--- src/rtl/mem_access_sequencer_if.sv ---
// Byte-wide memory port between the access sequencer (master) and a byte memory (slave).
interface mem_access_sequencer_if;
    logic [31:0] mem_addr;
    logic [7:0]  mem_wdata;
    logic        mem_re;
    logic        mem_we;
    logic [7:0]  mem_rdata;
    logic        mem_ready;

    modport master (
        output mem_addr,
        output mem_wdata,
        output mem_re,
        output mem_we,
        input  mem_rdata,
        input  mem_ready
    );

    modport slave (
        input  mem_addr,
        input  mem_wdata,
        input  mem_re,
        input  mem_we,
        output mem_rdata,
        output mem_ready
    );
endinterface

--- src/rtl/mem_access_sequencer.sv ---
// Breaks a byte/halfword/word load or store into big-endian byte beats on a byte memory,
// stalling the pipeline until the access completes, faults, or times out.
module mem_access_sequencer #(
    parameter int unsigned TIMEOUT = 16
) (
    input  logic                          clk,
    input  logic                          reset,
    input  logic                          req_re,
    input  logic                          req_we,
    input  logic [1:0]                    req_size,
    input  logic                          req_signed,
    input  logic [31:0]                   req_addr,
    input  logic [31:0]                   req_wdata,
    output logic                          stall_out,
    output logic [31:0]                   rdata_out,
    output logic                          rdata_valid_out,
    output logic                          err_out,
    mem_access_sequencer_if.master        mem
);

    localparam int unsigned     WaitW    = (TIMEOUT > 1) ? $clog2(TIMEOUT) : 1;
    localparam logic [WaitW-1:0] WaitLast = WaitW'(TIMEOUT - 1);

    typedef enum logic [1:0] {StIdle, StAccess, StDone} state_e;

    state_e            state_q, state_d;
    logic [31:0]       addr_q, addr_d;
    logic [31:0]       wdata_q, wdata_d;
    logic [31:0]       load_q, load_d;
    logic [31:0]       rdata_q, rdata_d;
    logic [1:0]        size_q, size_d;
    logic [1:0]        k_q, k_d;
    logic              signed_q, signed_d;
    logic              re_q, re_d;
    logic              we_q, we_d;
    logic              fault_q, fault_d;
    logic [WaitW-1:0]  wait_q, wait_d;

    logic              req_fault;
    logic [31:0]       assembled;
    logic [31:0]       extended;
    logic [1:0]        byte_idx;
    logic [7:0]        store_byte;

    assign req_fault = (req_re & req_we) |
                       (req_size == 2'b10) |
                       ((req_size == 2'b01) & req_addr[0]) |
                       ((req_size == 2'b11) & (req_addr[1:0] != 2'b00));

    // Beats arrive most-significant first, so shifting left assembles a big-endian value.
    assign assembled = {load_q[23:0], mem.mem_rdata};

    always_comb begin
        extended = assembled;
        unique case (size_q)
            2'b00:   extended = {{24{signed_q & assembled[7]}}, assembled[7:0]};
            2'b01:   extended = {{16{signed_q & assembled[15]}}, assembled[15:0]};
            default: extended = assembled;
        endcase
    end

    // Legal size encodings equal N-1, so size - k is the byte lane of beat k.
    assign byte_idx = size_q - k_q;

    always_comb begin
        store_byte = 8'h00;
        unique case (byte_idx)
            2'd0: store_byte = wdata_q[7:0];
            2'd1: store_byte = wdata_q[15:8];
            2'd2: store_byte = wdata_q[23:16];
            2'd3: store_byte = wdata_q[31:24];
        endcase
    end

    always_comb begin
        state_d         = state_q;
        addr_d          = addr_q;
        wdata_d         = wdata_q;
        load_d          = load_q;
        rdata_d         = rdata_q;
        size_d          = size_q;
        k_d             = k_q;
        signed_d        = signed_q;
        re_d            = re_q;
        we_d            = we_q;
        fault_d         = fault_q;
        wait_d          = wait_q;
        stall_out       = 1'b0;
        rdata_valid_out = 1'b0;
        err_out         = 1'b0;
        mem.mem_addr    = 32'h0;
        mem.mem_wdata   = 8'h00;
        mem.mem_re      = 1'b0;
        mem.mem_we      = 1'b0;

        unique case (state_q)
            StIdle: begin
                // Gated so the stall request is also low while held in reset.
                stall_out = reset & (req_re | req_we);
                if (req_re | req_we) begin
                    addr_d   = req_addr;
                    wdata_d  = req_wdata;
                    size_d   = req_size;
                    signed_d = req_signed;
                    re_d     = req_re;
                    we_d     = req_we;
                    k_d      = 2'd0;
                    wait_d   = '0;
                    load_d   = 32'h0;
                    fault_d  = req_fault;
                    if (req_fault) begin
                        rdata_d = 32'h0;
                        state_d = StDone;
                    end else begin
                        state_d = StAccess;
                    end
                end
            end
            StAccess: begin
                stall_out     = 1'b1;
                mem.mem_addr  = addr_q + {30'b0, k_q};
                mem.mem_re    = re_q;
                mem.mem_we    = we_q;
                mem.mem_wdata = store_byte;
                if (mem.mem_ready) begin
                    load_d = assembled;
                    k_d    = k_q + 2'd1;
                    wait_d = '0;
                    if (k_q == size_q) begin
                        state_d = StDone;
                        if (re_q) rdata_d = extended;
                    end
                end else if (wait_q == WaitLast) begin
                    fault_d = 1'b1;
                    rdata_d = 32'h0;
                    state_d = StDone;
                end else begin
                    wait_d = wait_q + WaitW'(1);
                end
            end
            StDone: begin
                rdata_valid_out = re_q & ~fault_q;
                err_out         = fault_q;
                state_d         = StIdle;
            end
            default: state_d = StIdle;
        endcase
    end

    assign rdata_out = rdata_q;

    always_ff @(posedge clk or negedge reset) begin
        if (!reset) begin
            state_q  <= StIdle;
            addr_q   <= 32'h0;
            wdata_q  <= 32'h0;
            load_q   <= 32'h0;
            rdata_q  <= 32'h0;
            size_q   <= 2'b00;
            k_q      <= 2'd0;
            signed_q <= 1'b0;
            re_q     <= 1'b0;
            we_q     <= 1'b0;
            fault_q  <= 1'b0;
            wait_q   <= '0;
        end else begin
            state_q  <= state_d;
            addr_q   <= addr_d;
            wdata_q  <= wdata_d;
            load_q   <= load_d;
            rdata_q  <= rdata_d;
            size_q   <= size_d;
            k_q      <= k_d;
            signed_q <= signed_d;
            re_q     <= re_d;
            we_q     <= we_d;
            fault_q  <= fault_d;
            wait_q   <= wait_d;
        end
    end

endmodule

--- src/flat_wrapper.sv ---
// flat-port wrapper written by rule: the top's interface ports become plain ports
module mem_access_sequencer_flat 
#(
    parameter int unsigned TIMEOUT = 16
)
  (clk, reset, req_re, req_we, req_size, req_signed, req_addr, req_wdata, stall_out, rdata_out, rdata_valid_out, err_out, mem_mem_addr, mem_mem_wdata, mem_mem_re, mem_mem_we, mem_mem_rdata, mem_mem_ready);
  mem_access_sequencer_if mem_i ();
  input  logic clk;
  input  logic reset;
  input  logic req_re;
  input  logic req_we;
  input  logic [1:0] req_size;
  input  logic req_signed;
  input  logic [31:0] req_addr;
  input  logic [31:0] req_wdata;
  output logic stall_out;
  output logic [31:0] rdata_out;
  output logic rdata_valid_out;
  output logic err_out;
  output wire logic [$bits(mem_i.mem_addr)-1:0] mem_mem_addr;
  output wire logic [$bits(mem_i.mem_wdata)-1:0] mem_mem_wdata;
  output wire logic [$bits(mem_i.mem_re)-1:0] mem_mem_re;
  output wire logic [$bits(mem_i.mem_we)-1:0] mem_mem_we;
  input wire logic [$bits(mem_i.mem_rdata)-1:0] mem_mem_rdata;
  input wire logic [$bits(mem_i.mem_ready)-1:0] mem_mem_ready;
  assign mem_mem_addr = mem_i.mem_addr;
  assign mem_mem_wdata = mem_i.mem_wdata;
  assign mem_mem_re = mem_i.mem_re;
  assign mem_mem_we = mem_i.mem_we;
  assign mem_i.mem_rdata = mem_mem_rdata;
  assign mem_i.mem_ready = mem_mem_ready;
  mem_access_sequencer #(.TIMEOUT(TIMEOUT)) u_core (.clk(clk), .reset(reset), .req_re(req_re), .req_we(req_we), .req_size(req_size), .req_signed(req_signed), .req_addr(req_addr), .req_wdata(req_wdata), .stall_out(stall_out), .rdata_out(rdata_out), .rdata_valid_out(rdata_valid_out), .err_out(err_out), .mem(mem_i));
endmodule
--- config.mk ---
export PLATFORM = ihp-sg13g2
export DESIGN_NAME = mem_access_sequencer_flat
export DESIGN_NICKNAME = d
export VERILOG_FILES = /design/src/rtl/mem_access_sequencer_if.sv /design/src/rtl/mem_access_sequencer.sv /design/src/flat_wrapper.sv
export SDC_FILE = /design/constraint.sdc
export NUM_CORES = 1
export LEC_CHECK = 0
export ABC_CLOCK_PERIOD_IN_PS = 1200
export BUFFER_PORTS_ARGS = -buffer_cell sg13g2_buf_2
export CORE_MARGIN = 17
export CORE_UTILIZATION = 38
export DETAILED_ROUTE_END_ITERATION = 12
export GPL_ROUTABILITY_DRIVEN = 0
export REMOVE_ABC_BUFFERS = 1
export SLEW_MARGIN = 25
export SYNTH_ARGS = -nofsm -noshare
export SYNTH_HDL_FRONTEND = slang
export SYNTH_SLANG_ARGS = --single-unit
--- constraint.sdc ---
create_clock -name clk -period 1.2 [get_ports clk]
set_input_delay 0.06 -clock clk [delete_from_list [all_inputs] [get_ports clk]]
set_output_delay 0.06 -clock clk [all_outputs]
set_load 0.05 [all_outputs]
# After elaboration in Yosys (flattened, before gate mapping)
# Cells that the tools add are included.
[totals]
rom_bits = 0
output_inout_bits = 77
word_cells = 95
in_bits = 80
latchBits = 0
n_memories = 0
ram_bits = 0
register_bits = 134
[classes]
bitwise_logic = 12
mux = 36
n_reduce_logical = 11
n_eq_ne = 20
n_addsub = 4
n_mul = 0
div = 0
order_cmp = 0
shifts = 0
[ops]
columns = ["op", "n"]
rows = [
  ["2-to-1 mux 32 bit", 7],
  ["one-hot mux 32 bit (2 select lines)", 2],
  ["2-to-1 mux 24 bit", 2],
  ["one-hot mux 24 bit (2 select lines)", 1],
  ["adder 32 x 2 -> 32 bit", 1],
  ["one-hot mux 8 bit (4 select lines)", 1],
  ["2-to-1 mux 2 bit", 7],
  ["2-to-1 mux 4 bit", 3],
  ["equality test 2 bit (second input constant)", 5],
  ["!= test 3 x 2 -> 1 bit (second input constant)", 3],
  ["AND reduction 3 bit", 3],
  ["equality test 2 x 1 -> 1 bit (second input constant)", 4],
  ["2-to-1 mux 8 bit", 1],
  ["one-hot mux 2 bit (2 select lines)", 2],
  ["one-hot mux 4 bit (2 select lines)", 1],
  ["bitwise AND 1 bit", 7],
  ["2-to-1 mux 1 bit", 7],
  ["logical NOT 2 bit", 3],
  ["!= test 2 x 1 -> 1 bit (second input constant)", 3],
  ["AND reduction 6 bit", 1],
  ["adder 4 x 1 -> 4 bit (second input constant)", 1],
  ["equality test 4 bit (second input constant)", 1],
  ["!= test 2 bit (second input constant)", 2],
  ["bitwise OR 1 bit", 4],
  ["other kinds (9)", 11],
]

# Logic depth before layout (Yosys ltp)
# Gate-level depths: netlist of run 1.
[depth]
depth_word = 7
depth_mapped = 9
ltp_nobuf = 5

# Worst setup path before layout of run 1
# No wires, ideal clock.
[synth_path]
kind = "register to output"
startpoint = "register u_core.addr_q[18]"
endpoint = "output port mem_mem_addr[31]"
n_path_buf = 1
arrival_ns = 1.298
slack_ns = -0.158
path_stages_with_launch = 7
t_required_ns = 1.140
cell_sequence = "dfrbpq_1 > buf_1 > nand4_1 > or4_1 > or4_1 > or3_1 > a21oi_1"
[synth_between]
elab_chain_len = 2
[synth_lines]
columns = ["item", "line", "rtl"]
rows = [
  ["from (decl)", "mem_access_sequencer.sv:27", "logic [31:0] addr_q, addr_d;"],
  ["from (signal assigned)", "mem_access_sequencer.sv:168", "addr_q <= addr_d;"],
  ["adder 32 x 2 -> 32 bit", "mem_access_sequencer.sv:121", "mem.mem_addr = addr_q + {30'b0, k_q};"],
  ["2-to-1 mux 32 bit", "mem_access_sequencer.sv:96", "unique case (state_q)"],
  ["to (decl)", "flat_wrapper.sv:20", "output wire logic [$bits(mem_i.mem_addr)-1:0] mem_mem_addr;"],
]
# No other way between the ends.

# Final worst setup path of run 1
[layout_path]
startpoint = "register u_core.addr_q[21]"
endpoint = "output port mem_mem_addr[30]"
# Same word-level chain as after synthesis.

==> metrics.csv, run 1 <==
stage;metric;value;unit
run_status;outcome;finished with violations;
run_status;failed_checks;hold timing, fanout limit, setup timing;
die;ios;157;
setup_path;start_kind;flip-flop;
synthesis;syn_area;12520;um2
routing;viasPerCell;5.809;
grt;grt_start_max_net_pins;17;
placed_design;port_buffers;156;
timing;clock.fmax;0.5859;GHz
placed_design;dpl_worst_slack;-0.08427;ns
routing;postRouteAntennaNets;0;
grt;grt_pass1_vias;6693;
routing;avgRoutedWirePerCell;28.79;um
routing;dr_wl_metal3;13410;um
routing;routed.top_layer;Metal4;
power;power.density;1236;nW/um2
power;power_leakage;0.9993;uW
grt;grt_pass1_wl;47020;um
clocking;cts_root_buf;buf_8;
routing;num_vias;6442;
synthesis;syn_inst;669;
routing;dr.pass1.iters;4;
cells_and_area;final_nets;1185;
cells_and_area;antenna_cells;0;
die;start_util;38.94;%
timing;layout_min_cycle_time;1.707;ns
grt;grt.overflow.total;0;
grt;antenna_found_initial;0;
timing;drv_fanout;1;
setup_path;cp.arrival;1.65;ns
timing;whs;-0.04055;ns
setup_path;worst_setup_path_end_kind;output port;
setup_path;crit_type;reg2out;
timing;report.final.slew_viol_count;0;
timing;rsz0062_at_grt;yes;
cells_and_area;fillCellCount;1524;
die;die_y;215.5;um
die;fp.dieW;215.5;um
cells_and_area;multi_input_area;5525;um2
synthesis;yosysWarnings;1;
clocking;clk_pin_slew_worst_paths;0.02;ns
placed_design;dp_cells;938;
routing;wl_metal4;1276;um
routing;drc;0;
min_path;hold_class;in2reg;
cells_and_area;ff_latch_area;6594;um2
flow_run;max-cap-violations;0;
timing;slew_headroom;90.27;%
die;rows;47;
clocking;htreeDepth;5;
cells_and_area;stdcell_count;1109;
cells_and_area;drive_above_1_share;34.27;%
clocking;clock_sinks;134;
power;total_power;24160;uW
timing;setup_viol_count_final;72;
clocking;cts_inserted_buffers;49;
cells_and_area;areaGrowthSynthToFinish;56.14;%
synthesis;syn_avg_cell_area;18.71;um2
routing;drtIter0Drc;434;
cells_and_area;finish.utilization;60.79;%
synthesis;ys_types;34;
setup_path;crit_required;1.14;ns
placed_design;dp_hpwl;20920;um
power;ir_worst_vdd;0.02539;V
synthesis;yosys_register_bits;134;
timing;worst-slew-pin-transition;0.2440;ns
timing;tns;-18.23;ns
grt;grt_usage;8.882;%
die;tap_cells;0;
clocking;cts_max_path_buffers;3;
timing;period_share;142.2;%
timing;finalClockSkew;0.003720;ns
setup_path;crit_fanout;2;
clocking;cts_tree;done;
routing;routed_wl;31930;um
routing;wl_metal2;17240;um
clocking;clock_latency;0.37;ns
die;core;32150;um2
die;fp.dieArea;46440;um2
timing;finalHoldViolCount;1;
synthesis;seq_area_frac_synth;52.45;%
timing;finalWorstSetupSlack;-0.5066;ns
==> synthesized netlist by cell type (all sizes together) <==
cell type | count | area share [%]
a21o | 4 | 0.42
a21oi | 51 | 3.7
a221oi | 9 | 1.0
a22oi | 21 | 1.8
and2 | 14 | 1.0
and3 | 4 | 0.41
and4 | 1 | 0.12
buf | 53 | 4.5
dfrbpq | 134 | 52
inv | 42 | 1.8
mux2 | 108 | 16
nand2 | 63 | 3.7
nand2b | 5 | 0.36
nand3 | 11 | 0.80
nand3b | 2 | 0.20
nand4 | 9 | 0.78
nor2 | 46 | 2.7
nor2b | 6 | 0.43
nor3 | 5 | 0.36
nor4 | 16 | 1.4
o21ai | 25 | 1.8
or2 | 3 | 0.22
or3 | 1 | 0.10
or4 | 4 | 0.46
xnor2 | 26 | 3.0
xor2 | 6 | 0.70
==> flip-flops by register name, summed over array words and instances, names as in the netlist <==
signal            cells
u_core.k_q            2
u_core.state_q        2
u_core.size_q         2
u_core.addr_q        32
u_core.signed_q       1
u_core.we_q           1
u_core.wdata_q       32
u_core.fault_q        1
u_core.wait_q         4
u_core.rdata_out     32
u_core.load_q        24
u_core.re_q           1
==> area by class of cell <==
cell class,count,share of cell area (%)
Multi-Input combinational cell,440,28.27
Clock buffer,49,7.696
Timing Repair Buffer,438,28.96
Sequential cell,134,33.74
Clock inverter,6,0.1671
Inverter,42,1.170
==> layout by cell type (no fill, tap or decap), types with 5 or more instances in the layout <==
| cell | instances |
|---|---|
| mux2_1 | 108 |
| buf_8 | 93 |
| and2_1 | 13 |
| a21oi_1 | 46 |
| nand4_1 | 9 |
| buf_2 | 153 |
| nand2_1 | 60 |
| nor2_2 | 34 |
| nor3_2 | 5 |
| xor2_1 | 6 |
| dlygate4sd3_1 | 78 |
| a21oi_2 | 5 |
| xnor2_1 | 26 |
| nand3_1 | 11 |
| a22oi_1 | 21 |
| dfrbpq_2 | 16 |
| buf_4 | 24 |
| buf_16 | 25 |
| buf_1 | 114 |
| dfrbpq_1 | 118 |
| a221oi_1 | 9 |
| nand2b_1 | 5 |
| inv_1 | 48 |
| nor2_1 | 12 |
| nor4_2 | 15 |
| o21ai_1 | 25 |
==> critical path, stage by stage, from the launching register on <==
cell and delay (ns):
dfrbpq_1 0.18, nand4_1 0.17, or4_1 0.23, or4_1 0.24
buf_1 0.10, o21ai_1 0.13, a21oi_2 0.09, buf_4 0.12
==> per-stage QoR <==
stage          hold WS, ns  area [um2]
6_report          -0.04055       19540
4_1_cts            0.07558       19080
3_5_place_dp        0.2275       14940
3_3_place_gp        0.2254       14940
5_1_grt            0.02883       19540
2_1_floorplan       0.1556       11960
==> power by group <==
part / total, uW / switching (uW) / internal, uW
sequential: 8810 / 648 / 8160
combinational: 9770 / 4590 / 5180
clock: 5590 / 1630 / 3960
==> final timing paths <==
check	start	to	slack, ns	cells after the start
worst min register to register	u_core.wait_q[3]	u_core.wait_q[3]	0.29	2
min in group asynchronous	reset	u_core.wdata_q[10]	0.11	2
worst max-delay path	u_core.addr_q[21]	mem_mem_addr[30]	-0.51	7
max in group asynchronous	reset	u_core.load_q[1]	0.69	4
worst min-delay path	req_re	u_core.we_q	-0.04	4
worst max register to register	u_core.k_q[0]	u_core.rdata_out[4]	-0.13	9
==> cell families (layout without fill, tap and decap cells) <==
family / count (synthesis) / count (layout) / share of synthesized area, %
AO/OA/AOI/OAI: 110 / 110 / 8.836
XOR/XNOR: 32 / 32 / 3.711
buffers and inverters: 95 / 535 / 6.320
flip-flops: 134 / 134 / 52.45
multiplexers: 108 / 108 / 15.66
AND/OR/NAND/NOR: 190 / 190 / 13.03
==> timing repair <==
item                                   in CTS  in global routing
pin swaps                                  34                 46
endpoints found under the hold margin      87                  0
setup buffers                              19                 25
setup endpoints to repair                  72                105
hold buffers                               79                  0
resized for setup                         173                 68
==> layer usage <==
| layer | vias to the layer above | global-route usage [%] |
|---|---|---|
| Metal3 | 207 | 13.69 |
| Metal1 | 3295 | - |
| Metal4 | 0 | 0.3998 |
| Metal5 | - | 0 |
| Metal2 | 2940 | 22.39 |
Note: power is estimated with default switching activity, not from simulation.
==> run 2: changes to the inputs <==
--- a/config.mk
+++ b/config.mk
@@ -7,8 +7,10 @@
 export LEC_CHECK = 0
 export ABC_CLOCK_PERIOD_IN_PS = 1200
 export BUFFER_PORTS_ARGS = -buffer_cell sg13g2_buf_2
+export CORE_ASPECT_RATIO = 0.5
 export CORE_MARGIN = 17
 export CORE_UTILIZATION = 38
+export CTS_CLUSTER_SIZE = 5
 export DETAILED_ROUTE_END_ITERATION = 12
 export GPL_ROUTABILITY_DRIVEN = 0
 export REMOVE_ABC_BUFFERS = 1
==> run 2 against run 1 <==
Against the previous run:
- the flow finishes with violations (fanout limit, setup timing)
- count of clock-buffer cells in the layout stayed put
- first-iteration DRC count is 18% higher
- global-route usage is 0.085 points lower
- register-to-register slack worse by 0.03 ns
- clock power is 1% higher
- final area is 1.6% higher
- critical path type unchanged
- largest power group unchanged
==> metrics.csv, run 2 (synthesis gave the netlist of run 1 again) <==
stage;metric;value;unit;change
power;switching_share;28.83;%;+0.42 points
die;fp.dieW;290.7;um;+35%
setup_path;crit_type;reg2out;;
clocking;htreeDepth;5;;unchanged
timing;whs;0.2506;ns;+0.2911 ns
placed_design;port_buffers;156;;unchanged
cells_and_area;final_cell_area;19860;um2;+1.6%
grt;grt_pass1_wl;48830;um;+3.9%
setup_path;cp_cell_sequence;nand4_1, buf_2, or2_2, or4_1, buf_2, o21ai_1, a21oi_2, buf_4;;
power;sequentialPowerShare;35.5;%;-0.9 points
setup_path;cp_top_family;simple AND/OR/NAND/NOR gates;;
timing;clock.fmax;0.5673;GHz;-3.2%
cells_and_area;antenna_cells;0;;unchanged
routing;routed_wl;33340;um;+4.4%
power;p_clk_share;22.8;%;-0.3 points
min_path;hold_path_end;u_core.addr_q[8];;
power;p_comb_share;41.8;%;+1.4 points
cells_and_area;final_nets;1198;;+1.1%
clocking;cts_tree;done;;
cells_and_area;stdcell_count;1122;;+1.2%
setup_path;crit_fanout;4;;+2
grt;grt_pass1_vias;6814;;+1.8%
cells_and_area;final_cell_mix;buf_2 (147), buf_1 (121), dfrbpq_1 (120), mux2_1 (108), buf_8 (98);;
routing;postRouteAntennaNets;0;;unchanged
die;core;31970;um2;-0.55%
power;p_int;17700;uW;+2.3%
setup_path;crit_path_frequent_cell;buf_2;;
routing;wl_metal4;1907;um;+49%
die;fp.dieArea;47190;um2;+1.6%
power;power.density;1253;nW/um2;+1.3%
timing;finalHoldViolCount;0;;-1
placed_design;dp_cells;935;;-0.32%
setup_path;rr_worst_depth;10;;+1
setup_path;worst_setup_path_end_kind;output port;;
placed_design;dp_hpwl;21340;um;+2.0%
setup_path;crit_required;1.14;ns;about the same
timing;report.final.slew_viol_count;0;;unchanged
min_path;hold_path_depth;4;;unchanged
routing;wl_metal2;19810;um;+15%
setup_path;start_kind;flip-flop;;
clocking;cts_max_path_buffers;3;;unchanged
die;start_util;39.15;%;+0.21 points
die;tap_cells;0;;unchanged
routing;num_vias;6893;;+7.0%
min_path;min_from;req_addr[8];;
grt;grt_start_max_net_pins;17;;unchanged
cells_and_area;areaGrowthSynthToFinish;58.65;%;
clocking;clock_sinks;134;;unchanged
die;rows;33;;-30%
setup_path;critPathMaxStageDelay;0.26;ns;+0.02 ns
setup_path;regToRegSetupSlack;-0.16;ns;-0.03 ns
timing;layout_min_cycle_time;1.763;ns;+0.05612 ns
routing;dr_wl_metal3;11620;um;-13%
die;die_y;162.3;um;-25%
timing;period_share;146.9;%;+4.7 points
routing;avgRoutedWirePerCell;29.72;um;+3.2%
routing;drc;0;;unchanged
grt;grt.overflow.total;0;;unchanged
cells_and_area;layout_commonest_cell;buf_2;;
timing;finalClockSkew;0.007838;ns;+0.004119 ns
setup_path;slowest_stage;or4_1;;
clocking;clk_pin_slew_worst_paths;0.03;ns;about the same
power;switchingPower;7172;uW;+4.5%
setup_path;cp.arrival;1.70;ns;+0.05 ns
run_status;failed_checks;fanout limit, setup timing;;
grt;antenna_found_initial;0;;unchanged
timing;slew_headroom;84.18;%;-6.1 points
timing;finalWorstSetupSlack;-0.5628;ns;-0.05612 ns
power;ir_worst_vdd;0.02793;V;+10%
power;power_leakage;0.9943;uW;-0.50%
clocking;clock_latency;0.36;ns;about the same
die;ios;157;;unchanged
routing;dr.pass1.iters;4;;unchanged
timing;rsz0062_at_grt;yes;;
setup_path;path_buf_inv;3;;+1
run_status;outcome;finished with violations;;
timing;worst-slew-pin-transition;0.3968;ns;+0.1527 ns
setup_path;r2r_end;u_core.rdata_out[11];;
routing;drtIter0Drc;510;;+18%
timing;setup_viol_count_final;72;;unchanged
cells_and_area;drive_above_1_share;34.49;%;+0.23 points
clocking;cts_root_buf;buf_8;;
flow_run;max-cap-violations;0;;unchanged
timing;drv_fanout;1;;unchanged
clocking;cts_inserted_buffers;49;;unchanged
routing;viasPerCell;6.143;;+5.8%
grt;grt_usage;8.797;%;-0.085 points
setup_path;r2r-start;u_core.k_q[1];;
placed_design;postPlaceCellArea;14990;um2;+0.33%
min_path;hold_class;in2reg;;
## run 2: cell count changes in the layout (fill, tap and decap cells not counted), sizes merged
cell         before  now
buf             409  421
dlygate4sd3      78   79
## run 2: power groups by stage
| stage | clock network (uW) | registers (uW) | logic, uW |
|---|---|---|---|
| 2_1_floorplan | 0 | 8650 | 4070 |
| 3_3_place_gp | 0 | 8710 | 7460 |
| 3_5_place_dp | 0 | 8770 | 7540 |
| 4_1_cts | 5670 | 8760 | 9390 |
| 5_1_grt | 5920 | 8930 | 11000 |
| 6_report | 5670 | 8820 | 10400 |
## run 2: tightest hold or removal path: cells and delay by family
| kind | cells | cell delay, ns |
|---|---|---|
| simple gates | 1 | 0.03 |
| compound gates | 1 | 0.04 |
| buf+inv | 2 | 0.44 |
## run 2: routing by layer
metal	share of wire (%)	vias up	global-route usage, %
Metal1	-	3331	-
Metal5	0	-	0
Metal4	5.7	0	0.3073
Metal2	59	3257	25.56
Metal3	35	305	11.13
## run 2: cell type report
class	instances	area, um2
inverter	42	230.4
clock buffer	49	1504
clock inverter	6	32.66
sequential	134	6590
multi-input combinational	440	5530
fill	1410	12110
timing repair buffer	451	5971
## run 2: worst max path at each step
stage | start | endpoint | slack (ns) | cells after the start
detailed placement | u_core.k_q[0] | mem_mem_addr[16] | -0.09 | 8
global placement | u_core.addr_q[9] | mem_mem_addr[19] | -0.11 | 8
global route | u_core.addr_q[8] | mem_mem_addr[31] | -0.67 | 8
finish | u_core.addr_q[8] | mem_mem_addr[31] | -0.56 | 8
CTS | u_core.addr_q[17] | mem_mem_addr[31] | -0.45 | 7
floorplan | u_core.state_q[1] | u_core.load_q[10] | -2.75 | 5
## run 2: stage by stage
step / setup slack, ns / utilization (%) / TNS [ns] / power, uW
2_1_floorplan: -2.748 / - / -265.97 / 12720
3_3_place_gp: -0.1081 / 46.89 / -1.404 / 16170
3_5_place_dp: -0.09017 / 46.89 / -1.793 / 16310
4_1_cts: -0.4510 / 60.37 / -14.02 / 23830
5_1_grt: -0.6707 / 62.11 / -24.77 / 25810
6_report: -0.5628 / 62.11 / -18.48 / 24880
## run 2: timing repair
item                                    4_1_cts  5_1_grt
resized for setup                           192       66
hold buffers                                 80        0
setup buffers                                36       28
hold endpoints to repair                     87        0
pin swaps                                    39       49
endpoints found under the setup margin       75      138
==> run 3: changes to the inputs <==
--- a/config.mk
+++ b/config.mk
@@ -9,7 +9,8 @@
 export BUFFER_PORTS_ARGS = -buffer_cell sg13g2_buf_2
 export CORE_ASPECT_RATIO = 0.5
 export CORE_MARGIN = 17
-export CORE_UTILIZATION = 38
+export CORE_UTILIZATION = 36
+export CTS_CLUSTER_DIAMETER = 40
 export CTS_CLUSTER_SIZE = 5
 export DETAILED_ROUTE_END_ITERATION = 12
 export GPL_ROUTABILITY_DRIVEN = 0
==> run 3 against run 2 <==
Against the previous run:
- the run still ends with fanout limit, setup timing unresolved
- sequential power grew 0.8%
- worst setup slack lost 0.027 ns
- global-route usage shrank 0.072 points
- sequential share of layout area shrank 0.17 points
- non-clock buffer count shrank 1
- critical path depth is the same
- count of clock-buffer cells in the layout is the same
- register-to-register slack lost 0.02 ns
- largest power group unchanged
==> metrics.csv, run 3 (synthesis gave the netlist of run 1 again) <==
stage;metric;value;unit;change
grt;antenna_found_initial;0;;unchanged
timing;rsz0062_at_grt;yes;;
routing;drc;0;;unchanged
run_status;outcome;finished with violations;;
setup_path;crit_type;reg2out;;
routing;drtIter0Drc;574;;+13%
die;tap_cells;0;;unchanged
clocking;clock_sinks;134;;unchanged
clocking;cts_max_path_buffers;3;;unchanged
clocking;htreeDepth;5;;unchanged
timing;worst-slew-pin-transition;0.2719;ns;-0.1248 ns
die;core;33810;um2;+5.7%
min_path;hold_class;in2async;;
cells_and_area;stdcell_count;1121;;-0.089%
power;p_int;17750;uW;+0.26%
grt;grt_usage;8.725;%;-0.072 points
routing;dr.pass1.iters;4;;unchanged
clocking;clock_latency;0.37;ns;about the same
run_status;failed_checks;fanout limit, setup timing;;
grt;grt_start_max_net_pins;17;;unchanged
routing;viasPerCell;6.238;;+1.5%
setup_path;worst_setup_path_end_kind;output port;;
timing;finalWorstSetupSlack;-0.5894;ns;-0.02665 ns
placed_design;port_buffers;156;;unchanged
timing;layout_min_cycle_time;1.789;ns;+0.02665 ns
die;rows;34;;+3.0%
power;power.density;1255;nW/um2;+0.19%
placed_design;dpl_worst_slack;-0.1243;ns;-0.03414 ns
routing;wl_metal2;20820;um;+5.1%
timing;setup_viol_count_final;72;;unchanged
setup_path;start_kind;flip-flop;;
die;die_y;165.9;um;+2.2%
timing;report.final.slew_viol_count;0;;unchanged
cells_and_area;final_nets;1197;;-0.083%
cells_and_area;final_cell_mix;buf_2 (151), buf_1 (117), dfrbpq_1 (117), buf_8 (110), mux2_1 (108);;
timing;finalClockSkew;0.009419;ns;+0.001581 ns
grt;grt.overflow.total;0;;unchanged
clocking;clk_pin_slew_worst_paths;0.03;ns;about the same
timing;period_share;149.1;%;+2.2 points
setup_path;crit_required;1.14;ns;about the same
placed_design;dp_hpwl;21640;um;+1.4%
power;total_power;25070;uW;+0.77%
clocking;cts_tree;done;;
power;power_leakage;1.093;uW;+10%
clocking;cts_root_buf;buf_8;;
cells_and_area;finish.utilization;59.09;%;-3.0 points
routing;wl_metal4;2353;um;+23%
power;p_clk_share;22.6;%;-0.2 points
setup_path;crit_fanout;3;;-1
grt;grt_pass1_wl;50890;um;+4.2%
die;fp.dieW;297.7;um;+2.4%
routing;routed.top_layer;Metal5;;
timing;finalHoldViolCount;0;;unchanged
power;switchingPower;7319;uW;+2.0%
power;sequentialPowerShare;35.5;%;about the same
placed_design;dp_cells;933;;-0.21%
grt;grt_pass1_vias;6954;;+2.1%
cells_and_area;layout_commonest_cell;buf_2;;
flow_run;max-cap-violations;0;;unchanged
clocking;cts_inserted_buffers;49;;unchanged
timing;slew_headroom;89.15;%;+5.0 points
timing;clock.fmax;0.5588;GHz;-1.5%
routing;num_vias;6993;;+1.5%
die;start_util;37.03;%;-2.1 points
cells_and_area;areaGrowthSynthToFinish;59.57;%;
die;ios;157;;unchanged
power;switching_share;29.20;%;+0.36 points
routing;postRouteAntennaNets;0;;unchanged
routing;routed_wl;35050;um;+5.1%
routing;dr_wl_metal3;11830;um;+1.8%
power;p_comb_share;41.9;%;about the same
power;ir_worst_vdd;0.01328;V;-52%
setup_path;cp.arrival;1.73;ns;+0.03 ns
timing;drv_fanout;1;;unchanged
cells_and_area;antenna_cells;0;;unchanged
routing;avgRoutedWirePerCell;31.26;um;+5.2%
die;fp.dieArea;49380;um2;+4.6%
cells_and_area;drive_above_1_share;35.33;%;+0.83 points
[run 3: final cells by class]
| cell class | count | area (um2) |
|---|---|---|
| Fill cell | 1594 | 13830 |
| Sequential cell | 134 | 6595 |
| Timing Repair Buffer | 450 | 6073 |
| Multi-Input combinational cell | 440 | 5538 |
| Clock buffer | 49 | 1504 |
| Inverter | 42 | 232.2 |
| Clock inverter | 6 | 32.66 |
[run 3: final timing paths]
path / from / to / slack [ns] / depth (start not counted)
worst max-delay path: u_core.addr_q[18] / mem_mem_addr[30] / -0.59 / 8
worst min register to register: u_core.load_q[19] / u_core.load_q[19] / 0.30 / 2
worst min-delay path: reset / u_core.addr_q[24] / 0.09 / 2
worst max register to register: u_core.k_q[1] / u_core.rdata_out[4] / -0.18 / 9
max in group asynchronous: reset / u_core.k_q[0] / 0.79 / 3
min in group clk: req_we / u_core.state_q[1] / 0.13 / 5
[run 3: per-stage QoR]
step / cell area [um2] / hold slack [ns] / TNS, ns
6_report: 19970 / 0.09372 / -20.20
5_1_grt: 19970 / 0.09774 / -26.19
4_1_cts: 19300 / 0.07206 / -16.99
3_5_place_dp: 15030 / 0.2256 / -4.160
3_3_place_gp: 15030 / 0.2246 / -2.189
2_1_floorplan: 11960 / 0.1556 / -265.97
[run 3: routing by layer]
| metal | track usage [%] | vias to the layer above |
|---|---|---|
| Metal4 | 0.7094 | 7 |
| Metal5 | 0 | - |
| Metal2 | 24.73 | 3331 |
| Metal1 | - | 3331 |
| Metal3 | 11.05 | 324 |
[run 3: timing repair]
item | 4_1_cts | 5_1_grt
pin swaps | 34 | 50
cloned | 0 | 0
setup buffers | 36 | 23
hold endpoints to repair | 86 | 1
resized for setup | 176 | 86
endpoints found under the setup margin | 120 | 120
hold buffers | 79 | 1
[run 3: worst max-delay path, cell delays in order (launching register included)]
cell and delay, ns:
dfrbpq_2 0.19, nand4_1 0.18, buf_1 0.12, or4_1 0.22
buf_2 0.09, nor4_2 0.19, nand3b_1 0.15, a21oi_2 0.10
buf_8 0.11
[run 3: power by group through the flow]
stage                     Sequential (uW)  Combinational [uW]  Clock, uW
final                                8890               10500       5660
after detailed placement             8800                7690          0
after global routing                 9010               11100       5930
after global placement               8750                7610          0
after floorplan                      8650                4070          0
after CTS                            8780                9350       5650
